<file path="src/rtl/bomb_lifecycle_ctrl.sv">
// rtl/bomb_lifecycle_ctrl.sv - single-bomb placement, fuse, explosion and cooldown sequencer
//
// Purpose:
//   Tracks one bomb through the IDLE -> ARMED -> EXPLODING -> COOLDOWN -> IDLE cycle.
//   All timing is counted in video frames (startOfFrame pulses).
//   Every output is registered.
//
// Optional feature (macro CHAIN_DETONATION_EN):
//   When defined, chain_hit while ARMED detonates the bomb on the next cycle.
//   Chain detonation takes priority over a coincident frame pulse.
//   When undefined, chain_hit is ignored.
//
// Ports:
//   clk            in   1  single clock
//   resetN         in   1  synchronous active-low reset
//   startOfFrame   in   1  one-cycle pulse per video frame
//   place_req      in   1  one-cycle placement request
//   player_col     in   5  player tile column
//   player_row     in   4  player tile row
//   chain_hit      in   1  another explosion covers this bomb
//   bomb_exist     out  1  bomb present (ARMED or EXPLODING)
//   bomb_exploded  out  1  explosion active
//   direction      out  1  explosion animation frame select
//   bomb_col       out  5  latched bomb column
//   bomb_row       out  4  latched bomb row
//   fuse_remaining out  8  fuse frames left
//   place_reject   out  1  one-cycle pulse on a refused request
//   explode_done   out  1  one-cycle pulse when the explosion ends

module bomb_lifecycle_ctrl #(
  parameter int unsigned FUSE_FRAMES     = 120,
  parameter int unsigned EXPLODE_FRAMES  = 30,
  parameter int unsigned COOLDOWN_FRAMES = 10
) (
  input  logic       clk,
  input  logic       resetN,
  input  logic       startOfFrame,
  input  logic       place_req,
  input  logic [4:0] player_col,
  input  logic [3:0] player_row,
  input  logic       chain_hit,
  output logic       bomb_exist,
  output logic       bomb_exploded,
  output logic       direction,
  output logic [4:0] bomb_col,
  output logic [3:0] bomb_row,
  output logic [7:0] fuse_remaining,
  output logic       place_reject,
  output logic       explode_done
);

  localparam logic [7:0] FUSE_LOAD = 8'(FUSE_FRAMES);
  localparam logic [7:0] EXPL_LOAD = 8'(EXPLODE_FRAMES);
  localparam logic [7:0] COOL_LOAD = 8'(COOLDOWN_FRAMES);

  typedef enum logic [1:0] {
    IDLE      = 2'd0,
    ARMED     = 2'd1,
    EXPLODING = 2'd2,
    COOLDOWN  = 2'd3
  } state_t;

  state_t     state, state_nxt;
  logic [7:0] expl_cnt, expl_cnt_nxt;
  logic [7:0] cool_cnt, cool_cnt_nxt;
  logic [1:0] dir_sub, dir_sub_nxt;
  logic [7:0] fuse_nxt;
  logic [4:0] col_nxt;
  logic [3:0] row_nxt;
  logic       exist_nxt, exploded_nxt, dir_nxt, reject_nxt, done_nxt;
  logic       chain_fire;

`ifdef CHAIN_DETONATION_EN
  assign chain_fire = chain_hit;
`else
  logic chain_hit_unused;
  assign chain_hit_unused = chain_hit;
  assign chain_fire       = 1'b0;
`endif

  always_comb begin
    state_nxt    = state;
    expl_cnt_nxt = expl_cnt;
    cool_cnt_nxt = cool_cnt;
    dir_sub_nxt  = dir_sub;
    fuse_nxt     = fuse_remaining;
    col_nxt      = bomb_col;
    row_nxt      = bomb_row;
    exist_nxt    = bomb_exist;
    exploded_nxt = bomb_exploded;
    dir_nxt      = direction;
    done_nxt     = 1'b0;
    // Requests outside IDLE are refused; coordinates stay untouched.
    reject_nxt   = place_req && (state != IDLE);

    unique case (state)
      IDLE: begin
        // A coincident frame pulse is deliberately not charged to the new fuse.
        if (place_req) begin
          state_nxt = ARMED;
          exist_nxt = 1'b1;
          col_nxt   = player_col;
          row_nxt   = player_row;
          fuse_nxt  = FUSE_LOAD;
        end
      end

      ARMED: begin
        if (chain_fire || (startOfFrame && fuse_remaining <= 8'd1)) begin
          state_nxt    = EXPLODING;
          fuse_nxt     = 8'd0;
          exist_nxt    = 1'b1;
          exploded_nxt = 1'b1;
          dir_nxt      = 1'b0;
          dir_sub_nxt  = 2'd0;
          expl_cnt_nxt = EXPL_LOAD;
        end else if (startOfFrame) begin
          fuse_nxt = fuse_remaining - 8'd1;
        end
      end

      EXPLODING: begin
        if (startOfFrame) begin
          if (expl_cnt <= 8'd1) begin
            state_nxt    = COOLDOWN;
            expl_cnt_nxt = 8'd0;
            exist_nxt    = 1'b0;
            exploded_nxt = 1'b0;
            dir_nxt      = 1'b0;
            done_nxt     = 1'b1;
            cool_cnt_nxt = COOL_LOAD;
          end else begin
            expl_cnt_nxt = expl_cnt - 8'd1;
            dir_sub_nxt  = 2'(dir_sub + 2'd1);
            // Sub-counter wrapping from 3 marks every 4th frame of the explosion.
            if (dir_sub == 2'd3) begin
              dir_nxt = ~direction;
            end
          end
        end
      end

      COOLDOWN: begin
        if (startOfFrame) begin
          if (cool_cnt <= 8'd1) begin
            state_nxt    = IDLE;
            cool_cnt_nxt = 8'd0;
          end else begin
            cool_cnt_nxt = cool_cnt - 8'd1;
          end
        end
      end

      default: state_nxt = IDLE;
    endcase
  end

  always_ff @(posedge clk) begin
    if (!resetN) begin
      state          <= IDLE;
      expl_cnt       <= 8'd0;
      cool_cnt       <= 8'd0;
      dir_sub        <= 2'd0;
      fuse_remaining <= 8'd0;
      bomb_col       <= 5'd0;
      bomb_row       <= 4'd0;
      bomb_exist     <= 1'b0;
      bomb_exploded  <= 1'b0;
      direction      <= 1'b0;
      place_reject   <= 1'b0;
      explode_done   <= 1'b0;
    end else begin
      state          <= state_nxt;
      expl_cnt       <= expl_cnt_nxt;
      cool_cnt       <= cool_cnt_nxt;
      dir_sub        <= dir_sub_nxt;
      fuse_remaining <= fuse_nxt;
      bomb_col       <= col_nxt;
      bomb_row       <= row_nxt;
      bomb_exist     <= exist_nxt;
      bomb_exploded  <= exploded_nxt;
      direction      <= dir_nxt;
      place_reject   <= reject_nxt;
      explode_done   <= done_nxt;
    end
  end

endmodule

</file>
<file path="config.mk">
export PLATFORM = asap7
export DESIGN_NAME = bomb_lifecycle_ctrl
export DESIGN_NICKNAME = d
export VERILOG_FILES = /design/src/rtl/bomb_lifecycle_ctrl.sv
export SDC_FILE = /design/constraint.sdc
export NUM_CORES = 1
export LEC_CHECK = 0
export BUFFER_PORTS_ARGS = -buffer_cell BUFx2_ASAP7_75t_R
export CORE_UTILIZATION = 50
export CORNER = BC
export DETAILED_ROUTE_END_ITERATION = 12
export PLACE_DENSITY_LB_ADDON = 0.25
export SLEW_MARGIN = 20
export SYNTH_ARGS = -nofsm -noshare
export SYNTH_HDL_FRONTEND = slang
export SYNTH_SLANG_ARGS = --single-unit
</file>
<file path="constraint.sdc">
# times in ps, capacitances in fF
create_clock -name clk -period 190 [get_ports clk]
set_input_delay 28.5 -clock clk [delete_from_list [all_inputs] [get_ports clk]]
set_output_delay 28.5 -clock clk [all_outputs]
set_load 3 [all_outputs]
</file>
==> results by group, run 1 <==
Critical path
  • Critical R2R Launch: fuse_remaining[5]
  • Crit. End Element: flop
  • CP Launch Type: flop
  • Worst reg2reg setup slack: ~7 ps
  • Worst path required time: approximately 220 ps
  • Setup crit start: fuse_remaining[5]
  • CP Class: flop to flop
  • RR Endpoint: direction
  • Cells on worst reg2reg path: 5
  • Crit path arrival time: roughly 220 ps
  • Maximum fanout along the worst path: 3

GRT
  • Total track usage: around 7.3%
  • Grt M4 use: ~2%
  • M2 Track Usage GR: 16.4%
  • First-pass GRT wire length: approximately 960 microns
  • Total congestion overflow: 0
  • Largest net degree at the start of global routing: 23
  • Vias in the first global route: 2239
  • Most Crowded Layer GR: M2
  • M3 GRT Util: between 10% and 20%

Timing
  • Fin worst setup slack: 6.91 ps
  • Relative slew slack: 82.8%
  • Worst-margin pin slew: approximately 55 ps
  • Final Setup Violations: 0
  • RSZ-0062 raised after global routing: false
  • Min Tclk post-route: between 150 and 200 ps
  • Clock skew: roughly 3.8 ps
  • Fin Hold WS: around 13 ps
  • Final Max Slew Viols: 0
  • Fin crit share: between 90% and 100%
  • Final Hold Fails: 0
  • Setup TNS: 0 ps
  • Fmax: roughly 5.5 GHz

Floorplan
  • # rows: 29
  • Initial Utilization: roughly 51%
  • Die width: approximately 9.9 microns
  • Die area: 98.9 sq um
  • Die height: 9.94 microns
  • Placeable Area: a little over 60 sq um
  • Num ports: 36

Drt
  • Final ANT Viol Nets: 0
  • DR vias: about 2400
  • Drt via density: approximately 6.4
  • TritonRoute pass-1 iters: 5
  • DR iter-0 viols: 53
  • Final wirelength: ~570 microns
  • DRC: 0
  • Average wire per standard cell: approximately 1.5 microns

Clocking
  • CTS sink count: 42
  • Clock buffer depth: 2
  • Root Driver: BUFx2
  • Skew-Pair Late Insertion Delay: between 40 and 50 ps
  • H-tree depth: 2
  • Num CTS Buffers: 5
  • CTS-repair resized insts: 0
  • CTS tree: done
  • Clock slew at reported path FFs: 31 ps

Yosys
  • Mapped cell area: roughly 32 sq um
  • Adder-Cell Fraction of Synth Area: 0%
  • Synth cell count leaders: DFFHQNx1, INVx1, AND3x1
  • Top cells by area, synth: DFFHQNx1, OA211x2, INVx1
  • Ys flop type: DFFHQNx1
  • Yosys reg bits: 42
  • Synth Instances: roughly 260
  • Syn_nets: 270
  • Seq/Total Area, Yosys: around 39%
  • Yosys top cell area share: 38.8%
  • Simple-gate share of the synthesized area: roughly 26%
  • Syn. warnings: 1
  • Largest area contributor in the netlist: DFFHQNx1
  • Cell variety after synth: 31
  • Largest family of logic cells by synthesized area: simple AND/OR/NAND/NOR gates
  • Post-synthesis compound-gate area fraction: 24.1%
  • Post-synth ARST share: 0%
  • XOR/XNOR share of the synthesized area: around 2.6%
  • Mean area per synthesized cell: 0.123 sq um

Layout
  • Fillers: between 300 and 400
  • Sequential cell area: 12.2 sq um
  • Layout area overhead: 20.4%
  • # nets final: 329
  • Area occupied by multi-input gates: approximately 17 sq um
  • Design area: roughly 38 sq um
  • Layout cell share with drive strength beyond 1: 42.4%
  • # diodes: 0

Placement
  • Input/output buffers: 34
  • Placer Congestion: roughly 0.54
  • HPWL after DPL: approximately 420 microns
  • Post-DP Area: ~37 sq um
  • Pre-CTS setup slack: around 6.5 ps

Power and ir drop
  • Leak: approximately 25 nW
  • VDD IR max: ~0.0047 V
  • PD cells: between 20000 and 25000 mW/mm^2

Min path
  • Hold Crit Start: place_req
  • Worst Hold End: place_reject
  • Hold/Removal Path Class: input pin to flop
  • Min-Delay Path Depth: 3

Run
  • Max-cap violation count: 0

Status
  • Outcome: finished, final reports clean
metal layers:
metal	vias to the layer above	routed length, microns
M5	0	21
M7	-	0
M1	1000	-
M2	1225	228
M4	28	45
M3	131	275
M6	0	0
sequential cells by signal, indices dropped and copies added, names as in the netlist:
signal          flops
cool_cnt            8
bomb_exist          1
expl_cnt            8
bomb_row            4
direction           1
state               2
bomb_exploded       1
place_reject        1
explode_done        1
dir_sub             2
fuse_remaining      8
bomb_col            5
timing repair:
action                                 CTS  global route
hold buffers                             1             0
setup buffers                            0             0
endpoints found under the hold margin    1             0
worst max-delay path, stage by stage, from the launching register on:
cell,delay [ps]
DFFHQNx1,46
AND4x1,29
AND4x2,34
OA211x2,24
XNOR2x1,16
AND4x2,26
final cells by class:
cell class | count | area share, %
clock buffer | 6 | 1.27
clock inverter | 2 | 0.384
inverter | 42 | 4.84
multi-input combinational | 161 | 43.5
sequential | 42 | 32.2
tap | 58 | 4.45
timing repair buffer | 63 | 13.3
cells by family after synthesis:
kind of cell	count (synthesis)
AOI/OAI and AO/OA	67
xor gates and xnor gates	5
buffers and inverters	53
and+or+nand+nor	89
DFF	42
worst max path at each step:
stage                     end  cells past startpoint
floorplan           direction                      5
global route        direction                      5
global placement    direction                      5
CTS                 direction                      5
finish              direction                      5
detailed placement  direction                      5
power breakdown:
part           switching [W]  internal [W]  leakage (nW)  total (W)
sequential         0.0000154      0.000369          6.85   0.000384
combinational       0.000137      0.000142          18.1   0.000279
clock               0.000119     0.0000546         0.402   0.000174
total               0.000272      0.000565          25.3   0.000837
metrics by stage:
step	utilization, %	cells	total power (W)
floorplan	-	256	0.000603
global placement	60.4	365	0.000674
detailed placement	60.4	365	0.000676
CTS	61.5	374	0.000840
global route	61.5	374	0.000861
finish	61.5	374	0.000837
layout by cell type, fill, tap and decap left out, drive strengths merged, types with 2 or more instances in the layout:
cell,n
OR2,3
BUF,69
AO32,4
OA21,14
NOR2,9
OA211,18
NAND2,13
AO221,2
AND2,18
AND3,19
AOI221,2
DFFHQN,42
AO21,17
AND4,11
OAI21,4
XNOR2,5
AND5,2
OR3,14
INV,44
(Power assumes the default switching activity.)
==> run 2: changes to the inputs <==
- clock period: 190 -> 230 ps (I/O delays scaled with it)
==> results by group, run 2 (synthesis results as in run 1) <==
Drt
  • Average wire per standard cell: 1.54 microns (was 1.52 microns)
  • M3 Wirelength: 261 microns (was 275 microns)
  • TritonRoute pass-1 iters: 2 (was 5)
  • Final wirelength: 544 microns (was 569 microns)
  • DRC: 0 (unchanged)
  • Drt via density: 6.63 (was 6.37)
  • DR top layer: M5 (unchanged)
  • Final ANT Viol Nets: 0 (unchanged)
  • DR vias: 2342 (was 2384)
  • DR iter-0 viols: 52 (was 53)
  • M4 WL: 42 microns (was 45 microns)
  • M2 wire length: 217 microns (was 228 microns)

Clocking
  • CTS sink count: 42 (unchanged)
  • CTS tree: done (unchanged)
  • Num CTS Buffers: 5 (unchanged)
  • Clock buffer depth: 2 (unchanged)
  • Skew-Pair Late Insertion Delay: 42 ps (was 41 ps)
  • Root Driver: BUFx2 (unchanged)
  • CTS-repair resized insts: 0 (unchanged)
  • H-tree depth: 2 (unchanged)
  • Post-CTS Hold Buffers: 0 (was 1)
  • Clock slew at reported path FFs: 33 ps (was 31 ps)
  • Setup Fix Bufs, Post-CTS: 0 (unchanged)

Layout
  • Sequential cell area: 12.2 sq um (unchanged)
  • Post-layout util: 58.5% (was 61.5%)
  • Design area: 36.1 sq um (was 38.0 sq um)
  • Layout area overhead: 14.4% (was 20.4%)
  • Area occupied by multi-input gates: 16.5 sq um (unchanged)
  • Top flop regs: cool_cnt (8), expl_cnt (8), fuse_remaining (8) (unchanged)
  • Fillers: 360 (was 348)
  • # diodes: 0 (unchanged)
  • # nets final: 308 (was 329)
  • Most frequent cells in the layout: INVx1, DFFHQNx1, BUFx2 (unchanged)
  • Layout cell share with drive strength beyond 1: 38.3% (was 42.4%)

Timing
  • Relative slew slack: 79.0% (was 82.8%)
  • Clock skew: 5.12 ps (was 3.81 ps)
  • Final Max Slew Viols: 0 (unchanged)
  • Final Setup Violations: 0 (unchanged)
  • RSZ-0062 raised after global routing: false (unchanged)
  • Min Tclk post-route: 195 ps (was 183 ps)
  • Setup TNS: 0 ps (unchanged)
  • Worst-margin pin slew: 67.1 ps (was 55.2 ps)
  • Fmax: 5.13 GHz (was 5.46 GHz)
  • Fin crit share: 84.7% (was 96.4%)
  • Fin Hold WS: 4.12 ps (was 12.6 ps)
  • Final Hold Fails: 0 (unchanged)

Critical path
  • CP Launch Type: flop (unchanged)
  • CP Class: flop to flop (unchanged)
  • Worst path required time: 263 ps (was 223 ps)
  • Maximum fanout along the worst path: 11 (was 3)
  • Crit path arrival time: 228 ps (was 216 ps)
  • Cells on worst reg2reg path: 4 (was 5)
  • Crit. End Element: flop (unchanged)

Run
  • Max-cap violation count: 0 (unchanged)

Floorplan
  • Die height: 9.94 microns (unchanged)
  • Num ports: 36 (unchanged)
  • Placeable Area: 61.7 sq um (unchanged)
  • Initial Utilization: 51.1% (unchanged)
  • Die width: 9.94 microns (unchanged)
  • Die area: 98.9 sq um (unchanged)
  • # rows: 29 (unchanged)

Placement
  • HPWL after DPL: 400 microns (was 421 microns)
  • Post-DP Area: 35.5 sq um (was 37.3 sq um)
  • Input/output buffers: 34 (unchanged)
  • Placer Congestion: 0.530 (was 0.542)

Power and ir drop
  • Leak: 23.0 nW (was 25.3 nW)
  • PD cells: 18400 mW/mm^2 (was 22000 mW/mm^2)
  • Pwr Total: 0.000665 W (was 0.000837 W)
  • VDD IR max: 0.00381 V (was 0.00467 V)

GRT
  • Total track usage: 7.10% (was 7.26%)
  • First-pass GRT wire length: 922 microns (was 955 microns)
  • Largest net degree at the start of global routing: 27 (was 23)
  • Total congestion overflow: 0 (unchanged)
  • Vias in the first global route: 2206 (was 2239)

Status
  • Outcome: finished, final reports clean (unchanged)

Min path
  • Min-Delay Path Depth: 2 (was 3)
  • Hold/Removal Path Class: input pin to flop (unchanged)
-- run 2: cell count changes in the layout (fill, tap and decap cells not counted), sizes merged --
cell / before / now
BUF: 69 / 47
INV: 44 / 45
-- run 2: worst max-delay path: stages (launching register included) --
cell and delay (ps):
DFFHQNx1 62, AND3x1 51, OA211x2 33, XNOR2x1 16, AND4x2 26
-- run 2: power by group --
group / switching (W) / internal [W]
clock network: 0.000102 / 0.0000388
logic: 0.000101 / 0.0000989
registers: 0.0000204 / 0.000305
total: 0.000223 / 0.000442
-- run 2: per-layer routing --
| layer | up-vias | global-route usage [%] |
|---|---|---|
| M1 | 958 | - |
| M2 | 1230 | 15.7 |
| M3 | 125 | 13.8 |
| M4 | 29 | 2.36 |
| M5 | 0 | 2.85 |
| M6 | 0 | 0 |
| M7 | - | 0 |
-- run 2: area by class of cell --
class	count	share of cell area, %
Clock inverter	3	0.687
Clock buffer	5	1.01
Sequential cell	42	33.9
Multi-Input combinational cell	161	45.8
Timing Repair Buffer	42	8.81
Tap cell	58	4.69
Inverter	42	5.09
-- run 2: through the flow --
| step | std cells | setup WS (ps) |
|---|---|---|
| after floorplan | 256 | 44.1 |
| after global placement | 345 | 33.1 |
| after detailed placement | 345 | 33.6 |
| after CTS | 353 | 33.9 |
| after global routing | 353 | 28.9 |
| final | 353 | 35.1 |
-- run 2: final timing paths --
path | end | slack, ps | start
worst max-delay path | direction | 35 | state[0]
worst min-delay path | place_reject | 4 | place_req
worst max register to register | direction | 35 | state[0]
worst min register to register | bomb_exploded | 48 | bomb_exploded
==> run 3: changes to the inputs <==
- clock period: 230 -> 165 ps (I/O delays scaled with it)
==> results by group, run 3 (synthesis results as in run 1) <==
Layout
  • Most common cell after layout, fill and taps aside: BUFx3
  • Layout cell share with drive strength beyond 1: 51.0% (was 38.3%)
  • Post-layout util: 68.1% (was 58.5%)
  • # diodes: 0 (unchanged)
  • # nets final: 360 (was 308)
  • Layout area overhead: 33.3% (was 14.4%)
  • Top flop regs: cool_cnt (8), expl_cnt (8), fuse_remaining (8) (unchanged)
  • Most frequent cells in the layout: BUFx3, INVx1, DFFHQNx1 (was INVx1, DFFHQNx1, BUFx2)
  • Fillers: 326 (was 360)

Drt
  • DRC: 0 (unchanged)
  • DR vias: 2618 (was 2342)
  • Final ANT Viol Nets: 0 (unchanged)
  • TritonRoute pass-1 iters: 4 (was 2)
  • Average wire per standard cell: 1.54 microns (about the same)
  • DR iter-0 viols: 63 (was 52)
  • Final wirelength: 622 microns (was 544 microns)
  • Drt via density: 6.46 (was 6.63)

Critical path
  • Setup crit start: fuse_remaining[1] (was state[0])
  • CP Class: flop to flop (unchanged)
  • Maximum fanout along the worst path: 3 (was 11)
  • Crit path top cell by count: AND4x2
  • Crit path arrival time: 209 ps (was 228 ps)
  • Worst reg2reg setup slack: -12 ps (was 35 ps)
  • CP Launch Type: flop (unchanged)
  • CP max stage delay: 46 ps (was 62 ps)
  • Cells on worst reg2reg path: 5 (was 4)
  • Worst path required time: 197 ps (was 263 ps)
  • Slowest stage cell, crit path: DFFHQNx1 (unchanged)
  • Kind of cell adding the most delay to the critical path: simple AND/OR/NAND/NOR gates (unchanged)
  • Crit. End Element: flop (unchanged)
  • Critical-path cell list: AND4x1, AND4x2, OA211x2, XNOR2x1, AND4x2 (was AND3x1, OA211x2, XNOR2x1, AND4x2)
  • CP Buf/Inv Count: 0 (unchanged)
  • Critical R2R Launch: fuse_remaining[1] (was state[0])
  • Critical Path Stages: 5 (was 4)

Placement
  • Input/output buffers: 34 (unchanged)
  • Placer Congestion: 0.531 (was 0.530)
  • HPWL after DPL: 445 microns (was 400 microns)

GRT
  • Largest net degree at the start of global routing: 20 (was 27)
  • Total congestion overflow: 0 (unchanged)
  • First-pass GRT wire length: 1030 microns (was 922 microns)
  • Vias in the first global route: 2395 (was 2206)
  • Total track usage: 7.87% (was 7.10%)

Timing
  • Worst-margin pin slew: 49.8 ps (was 67.1 ps)
  • Fmax: 5.64 GHz (was 5.13 GHz)
  • Final Setup Violations: 18 (was 0)
  • Final Max Slew Viols: 0 (unchanged)
  • RSZ-0062 raised after global routing: true (was false)
  • Min Tclk post-route: 177 ps (was 195 ps)
  • Fin worst setup slack: -12.3 ps (was 35.1 ps)
  • Final Hold Fails: 0 (unchanged)
  • Fin crit share: 107% (was 84.7%)
  • Fin Hold WS: 5.57 ps (was 4.12 ps)
  • Relative slew slack: 84.5% (was 79.0%)
  • Clock skew: 4.30 ps (was 5.12 ps)

Min path
  • Hold Crit Start: place_req (unchanged)
  • Min-Delay Path Depth: 3 (was 2)
  • Hold/Removal Path Class: input pin to flop (unchanged)

Power and ir drop
  • Sw Share: 30.1% (was 33.5%)
  • Leak: 30.6 nW (was 23.0 nW)
  • VDD IR max: 0.00593 V (was 0.00381 V)
  • PD cells: 26000 mW/mm^2 (was 18400 mW/mm^2)
  • NetSw: 0.000329 W (was 0.000223 W)
  • Combinational share of power: 35.5% (was 30.0%)
  • Seq pwr share: 40.5% (was 48.9%)
  • Part of the power in the clock network: 24.0% (was 21.1%)
  • P_int: 0.000763 W (was 0.000442 W)

Floorplan
  • Die width: 9.94 microns (unchanged)
  • Initial Utilization: 51.1% (unchanged)
  • Placeable Area: 61.7 sq um (unchanged)
  • Die area: 98.9 sq um (unchanged)
  • # rows: 29 (unchanged)
  • Num ports: 36 (unchanged)
  • Die height: 9.94 microns (unchanged)

Run
  • Max-cap violation count: 0 (unchanged)

Clocking
  • Post-CTS Hold Buffers: 0 (unchanged)
  • Root Driver: BUFx2 (unchanged)
  • Skew-Pair Late Insertion Delay: 41 ps (was 42 ps)
  • Clock slew at reported path FFs: 31 ps (was 33 ps)
  • H-tree depth: 2 (unchanged)
  • CTS tree: done (unchanged)
  • Num CTS Buffers: 5 (unchanged)
  • CTS sink count: 42 (unchanged)
  • Clock buffer depth: 2 (unchanged)

Status
  • Failing checks: setup timing
  • Outcome: complete, but fails checks (was finished, final reports clean)
-- run 3: cell count changes in the layout (fill, tap and decap cells not counted), sizes merged --
cell | before | now
INV | 45 | 43
BUF | 47 | 101
-- run 3: layout make-up --
cell class	instances	area [sq um]	area share, %
clock buffer	7	0.831	1.98
clock inverter	1	0.0729	0.173
inverter	42	1.87	4.44
multi-input combinational	161	17.2	40.8
sequential	42	12.3	29.2
tap	58	1.69	4.02
timing repair buffer	94	8.15	19.4
-- run 3: repair_timing --
item / 4_1_cts / 5_1_grt
endpoints found under the setup margin: 26 / 27
gates resized for setup: 17 / 6
pin swaps: 8 / 19
setup buffers: 12 / 6
-- run 3: power by group through the flow --
stage / combinational [W] / clock [W] / sequential (W)
after global routing: 0.000401 / 0.000273 / 0.000444
after CTS: 0.000367 / 0.000263 / 0.000442
final: 0.000387 / 0.000262 / 0.000442
after global placement: 0.000334 / 0 / 0.000457
after floorplan: 0.000234 / 0 / 0.000463
after detailed placement: 0.000337 / 0 / 0.000458
-- run 3: final timing paths --
path / end
hold / removal: place_reject
setup / recovery: direction
hold reg to reg: bomb_exploded
setup reg to reg: direction
-- run 3: through the flow --
stage | power [W] | setup TNS [ps] | instances | setup WS, ps | cell area [sq um]
floorplan | 0.000697 | -73.6 | 256 | -19.1 | 31.8
global placement | 0.000791 | -206 | 380 | -16.5 | 38.7
detailed placement | 0.000794 | -217 | 380 | -17.6 | 38.7
CTS | 0.00107 | -53.3 | 400 | -13.5 | 41.2
global route | 0.00112 | -219 | 405 | -16.3 | 42.0
finish | 0.00109 | -118 | 405 | -12.3 | 42.0
-- run 3: tightest hold or removal path: stages --
cell    delay, ps
BUFx2          12
BUFx3          14
AND3x1         11
-- run 3: routing by layer --
layer,global-route usage (%),vias to the layer above,routed length (microns)
M1,-,1062,-
M2,18.0,1388,249
M3,15.8,145,303
M4,2.07,23,53
M5,2.42,0,17
M6,0,0,0
M7,0,-,0
